[src/rtl/score_display_n.sv]
// score_display_n: N-digit BCD score and high-score keeper with a VGA digit-row overlay.
// Latency: score/hi update one clk after the triggering input; score_on lags x/y by exactly 1 clk.
// Backpressure: none; the pixel stream is free-running and every cycle is consumed.
//
// Ports:
//   clk, reset        clock and asynchronous active-low reset
//   x, y              current VGA pixel coordinate
//   enemy_hit         level input; each rising edge adds INC points
//   score_clr         synchronous clear of the current score (new game)
//   game_over         one-cycle pulse; commits score to high score if greater
//   show_hi           selects the rendered value: 0 = score, 1 = high score
//   score_bcd, hi_bcd packed BCD values, digit 0 in bits [3:0]
//   new_hi            the most recent game_over raised the high score
//   score_on          current (delayed) pixel is a lit glyph pixel
module score_display_n #(
    parameter int NUM_DIGITS = 4,
    parameter int X_LEFT     = 288,
    parameter int Y_TOP      = 16,
    parameter int DIGIT_W    = 16,
    parameter int DIGIT_H    = 16,
    parameter int INC        = 10,
    parameter int LZ_BLANK   = 1
) (
    input  logic                    clk,
    input  logic                    reset,
    input  logic [9:0]              x,
    input  logic [9:0]              y,
    input  logic                    enemy_hit,
    input  logic                    score_clr,
    input  logic                    game_over,
    input  logic                    show_hi,
    output logic [4*NUM_DIGITS-1:0] score_bcd,
    output logic [4*NUM_DIGITS-1:0] hi_bcd,
    output logic                    new_hi,
    output logic                    score_on
);

    localparam int SW    = 4 * NUM_DIGITS;
    localparam int COL_W = $clog2(DIGIT_W);
    localparam int DY_W  = $clog2(DIGIT_H);
    localparam int ROW_W = $clog2(10 * DIGIT_H);

    // INC split into BCD tens/units digits at elaboration time.
    localparam logic [3:0]    INC_U = 4'(INC % 10);
    localparam logic [3:0]    INC_T = 4'(INC / 10);
    localparam logic [SW-1:0] ALL9  = {NUM_DIGITS{4'h9}};

    // Window bounds carried with one spare bit so X_LEFT+width never wraps.
    localparam logic [10:0] X_LO = 11'(X_LEFT);
    localparam logic [10:0] X_HI = 11'(X_LEFT + NUM_DIGITS * DIGIT_W);
    localparam logic [10:0] Y_LO = 11'(Y_TOP);
    localparam logic [10:0] Y_HI = 11'(Y_TOP + DIGIT_H);

    localparam bit               W_POW2 = ((DIGIT_W & (DIGIT_W - 1)) == 0);
    localparam logic [9:0]       DW10   = 10'(DIGIT_W);
    localparam logic [ROW_W-1:0] DH_R   = ROW_W'(DIGIT_H);

    // Glyph geometry: a seven-segment style font scaled to the cell size.
    localparam int SEG_T0 = DIGIT_H / 16;
    localparam int SEG_T1 = SEG_T0 + DIGIT_H / 8 - 1;
    localparam int SEG_M0 = DIGIT_H / 2 - 1;
    localparam int SEG_M1 = DIGIT_H / 2;
    localparam int SEG_B1 = DIGIT_H - DIGIT_H / 16 - 1;
    localparam int SEG_B0 = SEG_B1 - DIGIT_H / 8 + 1;
    localparam int SEG_L0 = DIGIT_W / 4 - 1;
    localparam int SEG_L1 = SEG_L0 + DIGIT_W / 8 - 1;
    localparam int SEG_R1 = DIGIT_W - DIGIT_W / 4;
    localparam int SEG_R0 = SEG_R1 - DIGIT_W / 8 + 1;

    // ------------------------------------------------------------------
    // Score state
    // ------------------------------------------------------------------
    logic          hit_q;
    logic          hit_pulse;
    logic [SW-1:0] score_q, score_d;
    logic [SW-1:0] hi_q, hi_d;
    logic          new_hi_q, new_hi_d;
    logic [SW-1:0] sum_bcd;
    logic          sum_ovf;

    assign hit_pulse = enemy_hit & ~hit_q;

    // One-cycle BCD ripple add of INC. A carry out of the top digit means
    // the result does not fit, which the update logic turns into all 9s.
    always_comb begin : p_bcd_add
        logic [4:0] dsum;
        logic [3:0] addend;
        logic       cy;
        sum_bcd = '0;
        dsum    = '0;
        addend  = '0;
        cy      = 1'b0;
        for (int i = 0; i < NUM_DIGITS; i++) begin
            addend = (i == 0) ? INC_U : ((i == 1) ? INC_T : 4'd0);
            dsum   = {1'b0, score_q[4*i +: 4]} + {1'b0, addend} + {4'd0, cy};
            if (dsum > 5'd9) begin
                sum_bcd[4*i +: 4] = 4'(dsum - 5'd10);
                cy                = 1'b1;
            end else begin
                sum_bcd[4*i +: 4] = dsum[3:0];
                cy                = 1'b0;
            end
        end
        // With a single digit, a nonzero tens part of INC can never fit.
        sum_ovf = cy | ((NUM_DIGITS == 1) && (INC_T != 4'd0));
    end

    always_comb begin : p_score_next
        score_d  = score_q;
        hi_d     = hi_q;
        new_hi_d = new_hi_q;

        // Clear wins over a hit in the same cycle.
        if (score_clr) begin
            score_d = '0;
        end else if (hit_pulse) begin
            score_d = sum_ovf ? ALL9 : sum_bcd;
        end

        // Packed BCD digits are each <= 9, so a plain unsigned compare of
        // the vectors orders them exactly like an MSD-first digit compare.
        // The compare deliberately uses the pre-update score.
        if (game_over) begin
            if (score_q > hi_q) begin
                hi_d     = score_q;
                new_hi_d = 1'b1;
            end else begin
                new_hi_d = 1'b0;
            end
        end else if (score_clr) begin
            new_hi_d = 1'b0;
        end
    end

    always_ff @(posedge clk or negedge reset) begin
        if (!reset) begin
            hit_q    <= 1'b0;
            score_q  <= '0;
            hi_q     <= '0;
            new_hi_q <= 1'b0;
        end else begin
            hit_q    <= enemy_hit;
            score_q  <= score_d;
            hi_q     <= hi_d;
            new_hi_q <= new_hi_d;
        end
    end

    assign score_bcd = score_q;
    assign hi_bcd    = hi_q;
    assign new_hi    = new_hi_q;

    // ------------------------------------------------------------------
    // Display addressing (combinational from x/y)
    // ------------------------------------------------------------------
    logic             in_win;
    logic [9:0]       dx;
    logic [9:0]       slot;
    logic [COL_W-1:0] col;
    logic [DY_W-1:0]  dy_cell;
    logic [SW-1:0]    disp;
    logic [3:0]       dig;
    logic             blank;
    logic [ROW_W-1:0] rom_row;
    logic [COL_W-1:0] rom_col;

    assign in_win = ({1'b0, x} >= X_LO) && ({1'b0, x} < X_HI) &&
                    ({1'b0, y} >= Y_LO) && ({1'b0, y} < Y_HI);

    assign dx      = x - X_LO[9:0];
    assign dy_cell = DY_W'(y - Y_LO[9:0]);
    assign slot    = W_POW2 ? (dx >> COL_W) : (dx / DW10);
    assign col     = COL_W'(W_POW2 ? (dx & (DW10 - 10'd1)) : (dx % DW10));

    // Slot 0 is the leftmost (most-significant) digit. A slot is blanked
    // when it and every digit to its left are zero; the rightmost slot
    // always shows so a zero value still renders as "0".
    always_comb begin : p_digit_sel
        logic seen_nz;
        disp    = show_hi ? hi_q : score_q;
        dig     = '0;
        blank   = 1'b0;
        seen_nz = 1'b0;
        for (int k = 0; k < NUM_DIGITS; k++) begin
            seen_nz = seen_nz | (disp[4*(NUM_DIGITS-1-k) +: 4] != 4'd0);
            if (slot == 10'(k)) begin
                dig   = disp[4*(NUM_DIGITS-1-k) +: 4];
                blank = (LZ_BLANK != 0) && (k != NUM_DIGITS - 1) && !seen_nz;
            end
        end
    end

    assign rom_row = in_win ? (ROW_W'(dy_cell) + ROW_W'(dig) * DH_R) : '0;
    assign rom_col = in_win ? col : '0;

    // ------------------------------------------------------------------
    // numbers_rom: glyph bit for (row, col), registered output.
    // Row r of glyph g lives at row g*DIGIT_H + r.
    // ------------------------------------------------------------------
    int         rom_glyph, rom_r, rom_c;
    logic [6:0] seg_mask;   // {a,b,c,d,e,f,g}
    logic       hbar, vleft, vright, vup, vlo;
    logic       rom_d, rom_q;

    always_comb begin : p_numbers_rom
        rom_glyph = int'(rom_row) / DIGIT_H;
        rom_r     = int'(rom_row) % DIGIT_H;
        rom_c     = int'(rom_col);
        case (rom_glyph)
            0:       seg_mask = 7'b1111110;
            1:       seg_mask = 7'b0110000;
            2:       seg_mask = 7'b1101101;
            3:       seg_mask = 7'b1111001;
            4:       seg_mask = 7'b0110011;
            5:       seg_mask = 7'b1011011;
            6:       seg_mask = 7'b1011111;
            7:       seg_mask = 7'b1110000;
            8:       seg_mask = 7'b1111111;
            9:       seg_mask = 7'b1111011;
            default: seg_mask = 7'b0000000;
        endcase
        hbar   = (rom_c >= SEG_L0) && (rom_c <= SEG_R1);
        vleft  = (rom_c >= SEG_L0) && (rom_c <= SEG_L1);
        vright = (rom_c >= SEG_R0) && (rom_c <= SEG_R1);
        vup    = (rom_r >= SEG_T0) && (rom_r <= SEG_M1);
        vlo    = (rom_r >= SEG_M0) && (rom_r <= SEG_B1);
        rom_d  = (seg_mask[6] && hbar && (rom_r >= SEG_T0) && (rom_r <= SEG_T1)) ||
                 (seg_mask[5] && vright && vup) ||
                 (seg_mask[4] && vright && vlo) ||
                 (seg_mask[3] && hbar && (rom_r >= SEG_B0) && (rom_r <= SEG_B1)) ||
                 (seg_mask[2] && vleft && vlo) ||
                 (seg_mask[1] && vleft && vup) ||
                 (seg_mask[0] && hbar && (rom_r >= SEG_M0) && (rom_r <= SEG_M1));
    end

    // ------------------------------------------------------------------
    // Output pipeline: ROM bit and window/blank flags share one stage, so
    // all three describe the same x/y when combined.
    // ------------------------------------------------------------------
    logic win_q, blank_q;

    always_ff @(posedge clk or negedge reset) begin
        if (!reset) begin
            rom_q   <= 1'b0;
            win_q   <= 1'b0;
            blank_q <= 1'b0;
        end else begin
            rom_q   <= rom_d;
            win_q   <= in_win;
            blank_q <= blank;
        end
    end

    assign score_on = rom_q & win_q & ~blank_q;

endmodule

[config.mk]
export PLATFORM = ihp-sg13g2
export DESIGN_NAME = score_display_n
export DESIGN_NICKNAME = d
export VERILOG_FILES = /design/src/rtl/score_display_n.sv
export SDC_FILE = /design/constraint.sdc
export NUM_CORES = 1
export LEC_CHECK = 0
export BUFFER_PORTS_ARGS = -buffer_cell sg13g2_buf_2
export CORE_ASPECT_RATIO = 1.4
export CORE_MARGIN = 17
export CORE_UTILIZATION = 50
export DETAILED_ROUTE_END_ITERATION = 6
export PLACE_DENSITY_LB_ADDON = 0.05
export SLEW_MARGIN = 25
export SYNTH_ARGS = -nofsm -noshare
export SYNTH_HDL_FRONTEND = slang
export SYNTH_SLANG_ARGS = --single-unit
[constraint.sdc]
create_clock -name clk -period 3.1 [get_ports clk]
set_clock_uncertainty 0.15 [all_clocks]
set_input_delay 0.31 -clock clk [delete_from_list [all_inputs] [get_ports clk]]
set_output_delay 0.31 -clock clk [all_outputs]
set_load 0.01 [all_outputs]
==> reports/results.txt, run 1 <==
The flow ran to the end, and the final reports show no timing, DRC or antenna violations. By startpoint and endpoint, the worst setup path is classified as reg -> reg. Along the worst path, the maximum fanout reaches 8. The flow inserted 0 tap cells.

Post-CTS repair changed the size of 0 cells. By count the netlist is led by 37 x dfrbpq_1, 33 x nand4_1, 29 x o21ai_1, 26 x mux2_1, 24 x a21oi_1. The clock share of power was 0.203. The number of antenna cells inserted was 0.

The mean number of vias per cell works out to 6.51. The clock drives 37 sinks. The largest total area in the synthesized netlist belongs to dfrbpq_1. The count of H-tree levels built during CTS is 3. Relative to the synthesized area, the layout overhead comes to 10.0%.

The total power after layout came out at 1110 uW. The count of distinct cell types in the synthesized netlist came out at 32. The run gives 1 as the yosys synthesis warning count. The combined area of all synthesized cells is 5400 um2. Portion of total power attributed to sequential cells: 0.617.

The max-slew violation total from the final report came out at 0. The floorplan step set the die width to 122 um. The first detailed-routing pass ran for 4 iterations.

STA classifies the critical path startpoint as a flop. The congestion estimate from routability-driven global placement came to 0.483. The clock slew seen by the registers of the worst setup and hold paths is 0.04 ns. Fraction of power consumed by combinational cells: 0.180. The total global routing track utilization is 0.0870, and the clock insertion delay at the later pin of the skew report is 0.23 ns. The measured slew at the worst slew-check pin is 0.418 ns.

The tool flagged a number of max-cap violations equal to 0. The floorplan die height is 157 um. The floorplan step defined a core boundary enclosing 10600 um2. The initial core utilization came out at 0.511. The number of buffers inserted by port buffering came out at 59. In this run the static leakage power is 0.310 uW. During I/O placement, the number of pins put on the boundary was 60. The cell count after synthesis came out at 364.

TritonCTS built the clock tree. The number of nets handed over by synthesis was 390. The maximum clock path buffer count was 2.

The routed layout has 2884 vias. The critical path arrival was 1.97 ns. At the end of the flow, the number of nets in the layout was 468.

TritonCTS created 9 clock buffers. The layout cell share with drive strength beyond 1 was 0.183; the fmax was 497 MHz. The endpoint type of the worst setup path is a flop. The average footprint of a synthesized cell works out to 14.8 um2. For the count of buffers added by post-CTS timing repair for setup, the log shows 0. The overflow left after global routing came out at 0. The final setup violation count was 0; the remaining antenna violation count was 0. The number of storage elements in the synthesis netlist came out at 37. The internal power summed over all cells was 885 uW; the initial antenna violation count was 0.

For the DRC violations left, the log shows 0. The area share of the largest cell type after synthesis was 0.336; the required arrival time at the worst endpoint was 3.06 ns. Post-route clock period utilization: 0.649. The worst relative slew slack was 0.833; the register-to-register setup slack was 1.09 ns. The dominant cell by count in the synthesized netlist was dfrbpq_1.

The DRC violation total after the first TritonRoute iteration is 161, and the sequential area share after synthesis is 0.336. The HPWL after detailed placement is 9350 um, and the worst IR drop on VDD is 3.30 mV. The full die area came out at 19100 um2. The tools report the number of max-fanout violations in the final report as 0. The first global-routing pass estimated 18900 um of wire. In the post-synthesis netlist, the biggest area contributors are dfrbpq_1 34%, mux2_1 8.7%, nand4_1 6.7%. For this design the total switching power over the nets is 228 uW.

The worst hold-check path type is in -> reg. After clock tree synthesis, the flow added hold-fix buffers numbering 0. In the final timing run, aggregate negative setup slack is 0 ns. The pin count of the biggest net entering global routing came out at 9. The detail-routed net length per standard cell works out to 26.2 um. The via count of the first global-routing pass is 2987. The initialized floorplan defines 32 standard-cell rows. Most frequently used flop master after synthesis: dfrbpq_1. The minimum period implied by the final worst setup slack is 2.01 ns, and the sum of routed wire length over all layers is 11600 um. For this design the ratio of total power to cell area is 188 nW/um2. Clock tree root driver cell: buf_4. The switching share of total power was 0.205; the hold violation total from the final report was 0. Setup repair after global routing left no endpoint under its margin.
## final cells by class
type / count / area, um2
Sequential cell: 37 / 1810
Fill cell: 638 / 4630
Clock buffer: 9 / 131
Inverter: 21 / 114
Clock inverter: 3 / 16.3
Timing Repair Buffer: 91 / 767
Multi-Input combinational cell: 282 / 3100
## placed cells by master, fill, tap and decap left out, drive strengths merged, types with 9 or more instances in the layout
| master | n |
|---|---|
| a22oi | 9 |
| nand3 | 14 |
| nor3 | 12 |
| mux2 | 33 |
| nor2 | 19 |
| o21ai | 29 |
| a21oi | 26 |
| nand2b | 13 |
| nor2b | 16 |
| dfrbpq | 37 |
| inv | 24 |
| nand2 | 23 |
| buf | 100 |
| nand4 | 33 |
## layer usage
metal | GRT usage | vias to the layer above | routed length, um
Metal2 | 0.229 | 1319 | 6460
Metal3 | 0.127 | 55 | 4860
Metal1 | - | 1510 | -
Metal5 | 0 | - | 0
Metal4 | 0.00268 | 0 | 302
## sequential cells by signal, indices dropped and copies added, names as in the netlist
| name | count |
|---|---|
| blank_q | 1 |
| score_bcd | 16 |
| hi_bcd | 16 |
| hit_q | 1 |
| new_hi | 1 |
| rom_q | 1 |
| win_q | 1 |
## final timing paths
path | startpoint | to | cells after the start
hold / removal | enemy_hit | hit_q | 1
hold reg to reg | new_hi | new_hi | 2
setup / recovery | score_bcd[4] | hi_bcd[4] | 10
max in group asynchronous | reset | hi_bcd[10] | 4
setup reg to reg | score_bcd[4] | hi_bcd[4] | 10
min in group asynchronous | reset | score_bcd[3] | 1
## power by group through the flow
stage	logic [uW]	registers, uW	clock network [uW]
after CTS	204	686	233
after global placement	200	695	0
final	200	686	226
after floorplan	167	694	0
after global routing	221	688	250
after detailed placement	203	695	0
## worst max-delay path, stage by stage, from the launching register on
cell and delay [ns]:
dfrbpq_1 0.25, buf_1 0.15, nor2b_1 0.09, a221oi_1 0.17, o21ai_1 0.09, a21o_1 0.13, a22oi_1 0.12, and2_1 0.12
a21o_1 0.15, buf_1 0.25, mux2_2 0.23
## cells by family (layout without fill, tap and decap cells)
group,Yosys count,in the layout,share of synthesized area
flip-flops,37,37,0.336
AND/OR/NAND/NOR,157,157,0.275
multiplexers,33,33,0.113
AO/OA/AOI/OAI,79,79,0.151
buffers and inverters,45,124,0.0905
XOR/XNOR,13,13,0.0350
## metrics by stage
| step | worst slack [ns] | instances | utilization | hold slack, ns | instance area [um2] |
|---|---|---|---|---|---|
| detailed placement | 0.966 | 431 | 0.548 | 0.149 | 5790 |
| floorplan | 1.44 | 364 | - | 0.151 | 5400 |
| CTS | 1.09 | 443 | 0.562 | 0.0214 | 5940 |
| global route | 0.935 | 443 | 0.562 | 0.0109 | 5940 |
| finish | 1.09 | 443 | 0.562 | 0.0319 | 5940 |
| global placement | 1.01 | 431 | 0.548 | 0.139 | 5790 |
Note: power is estimated with default switching activity, not from simulation.
==> inputs of run 2 (changes only) <==
ABC_AREA = 1   (was not set)
clock period = 1.8 ns   (was 3.1 ns; I/O delays follow)
==> reports/results.txt, run 2 <==
The flow ran to the end, and the final reports show no timing, DRC or antenna violations. The initial antenna violation count is 0 (unchanged), and the sum of routed wire length over all layers is 11100 um (-4.4%). From synthesis to final layout, the design area changed by 19.7%.

The synthesized-area fraction occupied by ao, oa, aoi and oai cells was 0.165 (+0.0140); the yosys synthesis warning count was 1 (unchanged). For the final setup violation count, the log shows 0 (unchanged). Max-cap violation count: 0 (unchanged).

Ranked by instance count, the synthesized netlist is headed by 101 x nand2_1, 54 x o21ai_1, 48 x nor2_1, 44 x inv_1, 37 x dfrbpq_1. The measured slew at the worst slew-check pin is 0.340 ns (-0.0778 ns). The critical path arrival is 1.61 ns (-0.36 ns), and the number of gates on the worst path with buffers counted is 10 (unchanged). TritonCTS built the clock tree.

Setup repair after global routing left no endpoint under its margin. The library cell used most frequently in the layout, excluding fill and tap cells, is nand2_1. The full die area was 18000 um2 (-5.9%); the xor and xnor fraction of the mapped netlist area was 0.0117 (-0.0233). The run gives 3 (unchanged) as the count of H-tree levels built during CTS. The portion of netlist area occupied by mux cells works out to 0 (-0.113).

For the net count of the mapped netlist, the log shows 440 (+13%). The cell count of the worst hold path works out to 2 (+1). The tools report the DRC violation total after the first TritonRoute iteration as 164 (+1.9%). Required arrival time at the worst endpoint: 1.75 ns (-1.31 ns).

The path class of the tightest hold or removal check is in -> reg. The run gives 30 (-6.3%) as the number of rows in the core area. The tools report the number of antenna cells inserted as 0 (unchanged).

The top cell types in the final layout, fill and taps aside, are 99 x nand2_1, 63 x buf_2, 54 x o21ai_1. The logs give 0.23 ns (about the same) for the clock insertion delay at the later pin of the skew report and 28 (-13%) for the count of distinct cell types in the synthesized netlist. The pin count of the biggest net entering global routing is 9 (unchanged), and the tap cell instance count is 0 (unchanged). The count of TritonRoute iterations in the first routing pass was 4 (unchanged); the critical-path maximum fanout was 7 (-1).

The HPWL after detailed placement is 9170 um (-1.9%). The final standard cell area without fillers came out at 5950 um2 (+0.21%). The total I/O pin count came out at 60 (unchanged). The tools report the kind of start point of the critical path as a flop. The maximum clock path buffer count was 2 (unchanged).

The minimum period implied by the final worst setup slack is 1.67 ns (-0.347 ns), and the delay of the slowest critical-path stage is 0.23 ns (-0.02 ns). The path with the worst hold slack has its endpoint at score_bcd[15]. The DRC violations left is 0 (unchanged).

The cell with the largest stage delay on the worst path is dfrbpq_1. Detail-routed net length per standard cell: 21.4 um (-19%). The initial core utilization was 0.525 (+0.0143).

The wire length of the first global-routing pass was 17700 um (-6.2%); the overflow left after global routing was 0 (unchanged). Walking the worst path, the cells encountered are inv_2 > a21o_1 > nor4_2 > nand2_1 > nor4_2 > nand2_1 > nand4_1 > nand2_2 > buf_1 > o21ai_1. Area share of the largest cell type after synthesis: 0.365 (+0.0287).

The number of buffers created by CTS is 9 (unchanged). Clock tree synthesis selected as its root buffer the cell buf_4. The worst IR drop on VDD came out at 5.48 mV (+66%). The die extent in x works out to 118 um (-2.9%). The hold path startpoint was score_clr.

By instance count, the leading cell after synthesis is nand2_1. The run gives 0 (unchanged) as the max-slew violation total from the final report. The path depth of the worst reg2reg path came out at 10 (unchanged). The placed cell area was 5660 um2 (-2.3%); the number of buffers inserted by port buffering was 59 (unchanged). The category of cells accounting for the largest share of critical-path delay is simple AND/OR/NAND/NOR gates. The cell area power density came out at 397 nW/um2 (+110%).

The total leakage power came out at 0.239 uW (-23%). For the combined area of all synthesized cells, the log shows 4970 um2 (-7.9%). The worst relative slew slack is 0.864 (+0.0310). Ranked by total cell area, the synthesized netlist is headed by dfrbpq_1 36%, nand2_1 15%, o21ai_1 9.9%.

The remaining antenna violation count was 0 (unchanged). For the last weighted congestion value of the routability-driven placer, the log shows 0.489 (+1.4%). The simple-gate share of the synthesized area works out to 0.381 (+0.106).

The dominant combinational cell family by area after synthesis is simple AND/OR/NAND/NOR gates. For the core area, the log shows 9470 um2 (-10%). The worst setup path is captured at a flop. The clock slew seen by the registers of the worst setup and hold paths works out to 0.05 ns (about the same). The total global routing track utilization was 0.0863 (-0.000725); the register-to-register setup slack was 0.13 ns (-0.95 ns).

The setup path with the least slack is of type reg -> reg. The mean number of vias per cell was 5.83 (-10%). The worst path buffer plus inverter count works out to 2 (unchanged).

The via count of the first global-routing pass is 2813 (-5.8%). The post-route clock period utilization was 0.926 (+0.276); the layout cell share with drive strength beyond 1 was 0.210 (+0.0268). The average footprint of a synthesized cell is 12.0 um2 (-19%).

The top cell type by total area after synthesis was dfrbpq_1. The worst register-to-register path begins at score_bcd[14]. The number of max-fanout violations in the final report was 0 (unchanged); the floorplan die height was 152 um (-3.1%). The synthesized netlist cell count was 414 (+14%).

The total power after layout is 2360 uW (+110%), and the fmax is 600 MHz (+21%). The total via count in the routed design was 3031 (+5.1%); the minimum hold slack was 0.0368 ns (+0.00485 ns). The number of storage elements in the synthesis netlist was 37 (unchanged). Number of clock sinks: 37 (unchanged). The sequential area share after synthesis is 0.365 (+0.0287).

Among all flip-flop cells after synthesis, the most frequent one is dfrbpq_1. The hold violation total from the final report was 0 (unchanged); the number of nets at the end of the flow was 545 (+16%). The endpoint identified for the worst register-to-register timing path is hi_bcd[7].
## run 2: changes by cell type after synthesis, moves of 7 or more
cell / delta
nand2_1: +80
nor2_1: +29
mux2_1: -26
nand4_1: -25
o21ai_1: +25
inv_1: +23
a221oi_1: -7
buf_1: -7
mux2_2: -7
nand2_2: +7
or2_1: -7
## run 2: report_power, final
| group | total, uW | internal (uW) | switching (uW) |
|---|---|---|---|
| Sequential | 1310 | 1240 | 66.2 |
| Clock | 380 | 188 | 192 |
| Combinational | 673 | 289 | 384 |
| Total | 2360 | 1720 | 642 |
## run 2: area by class of cell
cell class	instances	area (um2)
clock buffers	9	131
clock inverters	3	16.3
fillers	577	3520
inverters	50	292
multi-input cells	319	2830
flip-flops and latches	37	1810
repair buffers	102	871
## run 2: metal layers
metal / routed length, um / part of all wire / global-route usage / vias to the layer above
Metal1: - / - / - / 1592
Metal2: 6390 / 0.57 / 0.238 / 1347
Metal3: 4180 / 0.38 / 0.116 / 92
Metal4: 545 / 0.049 / 0.00539 / 0
Metal5: 0 / 0 / 0 / -
## run 2: logic make-up after synthesis
family,Yosys count
flops,37
compound gates,86
buf+inv,58
simple gates,229
xor+xnor,4
## run 2: worst max-delay path by stage
stage	from	to
6_report	score_bcd[14]	hi_bcd[7]
5_1_grt	score_bcd[3]	hi_bcd[9]
4_1_cts	score_bcd[11]	rom_q
3_5_place_dp	show_hi	rom_q
3_3_place_gp	show_hi	rom_q
2_1_floorplan	score_bcd[7]	hi_bcd[9]
## run 2: metrics by stage
stage / cells / utilization / setup TNS (ns) / setup slack (ns)
3_5_place_dp: 500 / 0.597 / -0.0217 / -0.0217
4_1_cts: 513 / 0.615 / 0 / 0.0129
6_report: 520 / 0.628 / 0 / 0.134
5_1_grt: 520 / 0.628 / 0 / 0.00651
2_1_floorplan: 414 / - / 0 / 0.302
3_3_place_gp: 500 / 0.597 / 0 / 0.0387
## run 2: timing repair
item,CTS,global route
setup endpoints to repair,0,21
resized for setup,0,16
setup buffers,0,8
hold buffers,1,0
endpoints found under the hold margin,1,0
==> inputs of run 3 (changes only) <==
clock period = 1.45 ns   (was 1.8 ns; I/O delays follow)
==> reports/results.txt, run 3 (same netlist as run 2, synthesis figures left out) <==
The kind of start point of the critical path is a flop. For the utilization after layout, the log shows 0.766 (+0.138). The run gives 3517 (+16%) as the total via count in the routed design. The total leakage power is 0.184 uW (-23%), and the number of non-filler instances in the completed layout is 647 (+24%). The floorplan die height came out at 152 um (unchanged).

Hold violation total from the final report: 0 (unchanged). Detail-routed net length per standard cell: 20.0 um (-6.3%). The path depth of the worst reg2reg path was 16 (+6). End of the worst register-to-register path: score_bcd[2]. The register cell area after layout was 1830 um2 (+0.80%). Area occupied by multi-input gates: 2960 um2 (+4.8%). The run gives 0 (unchanged) as the number of antenna cells inserted. The initial antenna violation count came out at 0 (unchanged). The critical-path maximum fanout is 4 (-3).

The tap cell instance count was 0 (unchanged). The category of cells accounting for the largest share of critical-path delay was buffers and inverters. TritonCTS built the clock tree. The run gives 668 (+23%) as the number of nets at the end of the flow. The max-cap violation count is 0 (unchanged), and the count of H-tree levels built during CTS is 3 (unchanged). The critical path arrival is 1.56 ns (-0.05 ns), and the placed cell area is 6460 um2 (+14%). The tools report the initial core utilization as 0.525 (unchanged).

The total global routing track utilization is 0.0952 (+0.00890). The number of filler instances in the final layout was 465 (-19%). The tools report the last weighted congestion value of the routability-driven placer as 0.495 (+1.1%).

The tools report the number of buffers created by CTS as 9 (unchanged). The worst hold-check path type is in -> reg. Tracing the worst setup path back leads to its startpoint at score_bcd[2]. The slowest stage of the critical path is the dfrbpq_2 cell. The logs give 30 (unchanged) for the number of rows in the core area and 0 (unchanged) for the max-slew violation total from the final report.

Capturing element of the worst setup path: score_bcd[2]. The measured slew at the worst slew-check pin is 0.245 ns (-0.0955 ns). The number of max-fanout violations in the final report is 0 (unchanged). Leaving out fill and tap cells, the most frequent cell in the layout is buf_1. The run gives 0 (unchanged) as the overflow left after global routing. The total instance count after detailed placement is 599 (+20%), and the total power after layout is 3480 uW (+48%).

The run gives 18000 um2 (unchanged) as the full die area. In this run the critical register-to-register path is launched from score_bcd[2]. The tools report the wire length of the first global-routing pass as 19600 um (+11%). The required arrival time at the worst endpoint was 1.38 ns (-0.37 ns). The clock tree root driver cell is buf_4.

The checks that failed: setup timing. The logs give 37 (unchanged) for the number of clock sinks and 60 (unchanged) for the total I/O pin count. The mean number of vias per cell came out at 5.44 (-6.7%). The run gives 0.902 (+0.0381) as the worst relative slew slack. For the worst path setup slack after routing, the log shows -0.178 ns (-0.312 ns). The clock slew seen by the registers of the worst setup and hold paths came out at 0.04 ns (about the same).

The run gives 0 (unchanged) as the remaining antenna violation count. The die extent in x was 118 um (unchanged). The minimum period implied by the final worst setup slack is 1.63 ns (-0.0381 ns). The layout cell share with drive strength beyond 1 works out to 0.269 (+0.0593). The run gives 3200 (+14%) as the via count of the first global-routing pass. Endpoint type of the worst setup path: a flop.

The critical path is of the reg -> reg type. The pin count of the biggest net entering global routing was 9 (unchanged); the HPWL after detailed placement was 9950 um (+8.4%). The worst-case setup slack after placement was -0.223 ns (-0.201 ns); the number of buffers inserted by port buffering was 59 (unchanged). Setup repair after global routing could not meet its margin everywhere.

The logs give 235 (+43%) for the DRC violation total after the first TritonRoute iteration and 13000 um (+17%) for the sum of routed wire length over all layers. The cell area power density was 480 nW/um2 (+21%). For the clock insertion delay at the later pin of the skew report, the log shows 0.22 ns (about the same). In the layout the commonest cells are 142 x buf_1, 87 x nand2_1, 75 x buf_2.

The post-route clock period utilization is 1.12 (+0.197). In this design, the critical path's most frequently occurring cell is buf_1. The run gives 0 (unchanged) as the DRC violations left. Traced cell by cell, the critical path runs through inv_4 > buf_1 > buf_1 > buf_1 > buf_1 > buf_1 > buf_1 > buf_1 > buf_1 > buf_1 > buf_1 > buf_1 > buf_1 > buf_1 > buf_1 > nor3_2. The number of gates on the worst path with buffers counted came out at 16 (+6). The worst path buffer plus inverter count was 15 (+13). The logs give 4 (unchanged) for the count of TritonRoute iterations in the first routing pass and 7250 um2 (+22%) for the final standard cell area without fillers.

The run gives 614 MHz (+2.3%) as the fmax. The final setup violation count came out at 27 (+27). The register-to-register setup slack came out at -0.18 ns (-0.31 ns). The flow ran to the end, but the final reports show violations.

The worst IR drop on VDD is 7.76 mV (+42%). Maximum clock path buffer count: 2 (unchanged). The delay of the slowest critical-path stage was 0.22 ns (about the same); the area added between synthesis and finish was 45.9%. The run gives 9470 um2 (unchanged) as the core area.
## run 3: cell count changes in the layout (fill, tap and decap cells not counted), sizes merged
| cell | previous run | this run |
|---|---|---|
| dlygate4sd3 | 1 | 2 |
| buf | 110 | 236 |
## run 3: area by class of cell
class | instances | share of cell area
Inverter | 50 | 0.0433
Multi-Input combinational cell | 319 | 0.408
Clock buffer | 13 | 0.0220
Timing Repair Buffer | 225 | 0.272
Clock inverter | 3 | 0.00225
Sequential cell | 37 | 0.252
## run 3: worst min path at each step
stage / startpoint / end / slack (ns) / depth (start not counted)
floorplan: enemy_hit / hit_q / 0.03 / 0
global placement: enemy_hit / hit_q / 0.09 / 1
detailed placement: enemy_hit / hit_q / 0.09 / 1
CTS: reset / score_bcd[9] / 0.009 / 1
global route: score_clr / score_bcd[0] / 0.01 / 2
finish: score_clr / score_bcd[0] / 0.02 / 2
## run 3: repair_timing
item / in CTS / in global routing
pin swaps: 10 / 10
hold buffers: 1 / 1
endpoints found under the hold margin: 1 / 1
resized for setup: 39 / 29
endpoints found under the setup margin: 32 / 34
setup buffers: 14 / 17
## run 3: routing by layer
| metal | global-route usage | up-vias | wire (um) |
|---|---|---|---|
| Metal1 | - | 1848 | - |
| Metal2 | 0.269 | 1523 | 7530 |
| Metal3 | 0.120 | 146 | 4430 |
| Metal4 | 0.0105 | 0 | 1000 |
| Metal5 | 0 | - | 0 |
## run 3: metrics by stage
stage,hold WS [ns],TNS (ns)
final,0.0229,-1.77
after global routing,0.0124,-5.22
after CTS,0.00907,-1.20
after detailed placement,0.0946,-3.24
after global placement,0.0929,-2.75
after floorplan,0.0272,0
## run 3: worst reg2reg max path: cells and delay by family (launching register included)
| family | cells | stage delay, ns |
|---|---|---|
| buf+inv | 15 | 1.02 |
| flops | 1 | 0.22 |
| simple gates | 1 | 0.11 |
## run 3: power breakdown
| group | total, uW | internal, uW | switching [uW] |
|---|---|---|---|
| Combinational | 1360 | 740 | 617 |
| Clock | 521 | 265 | 256 |
| Sequential | 1610 | 1550 | 61.8 |
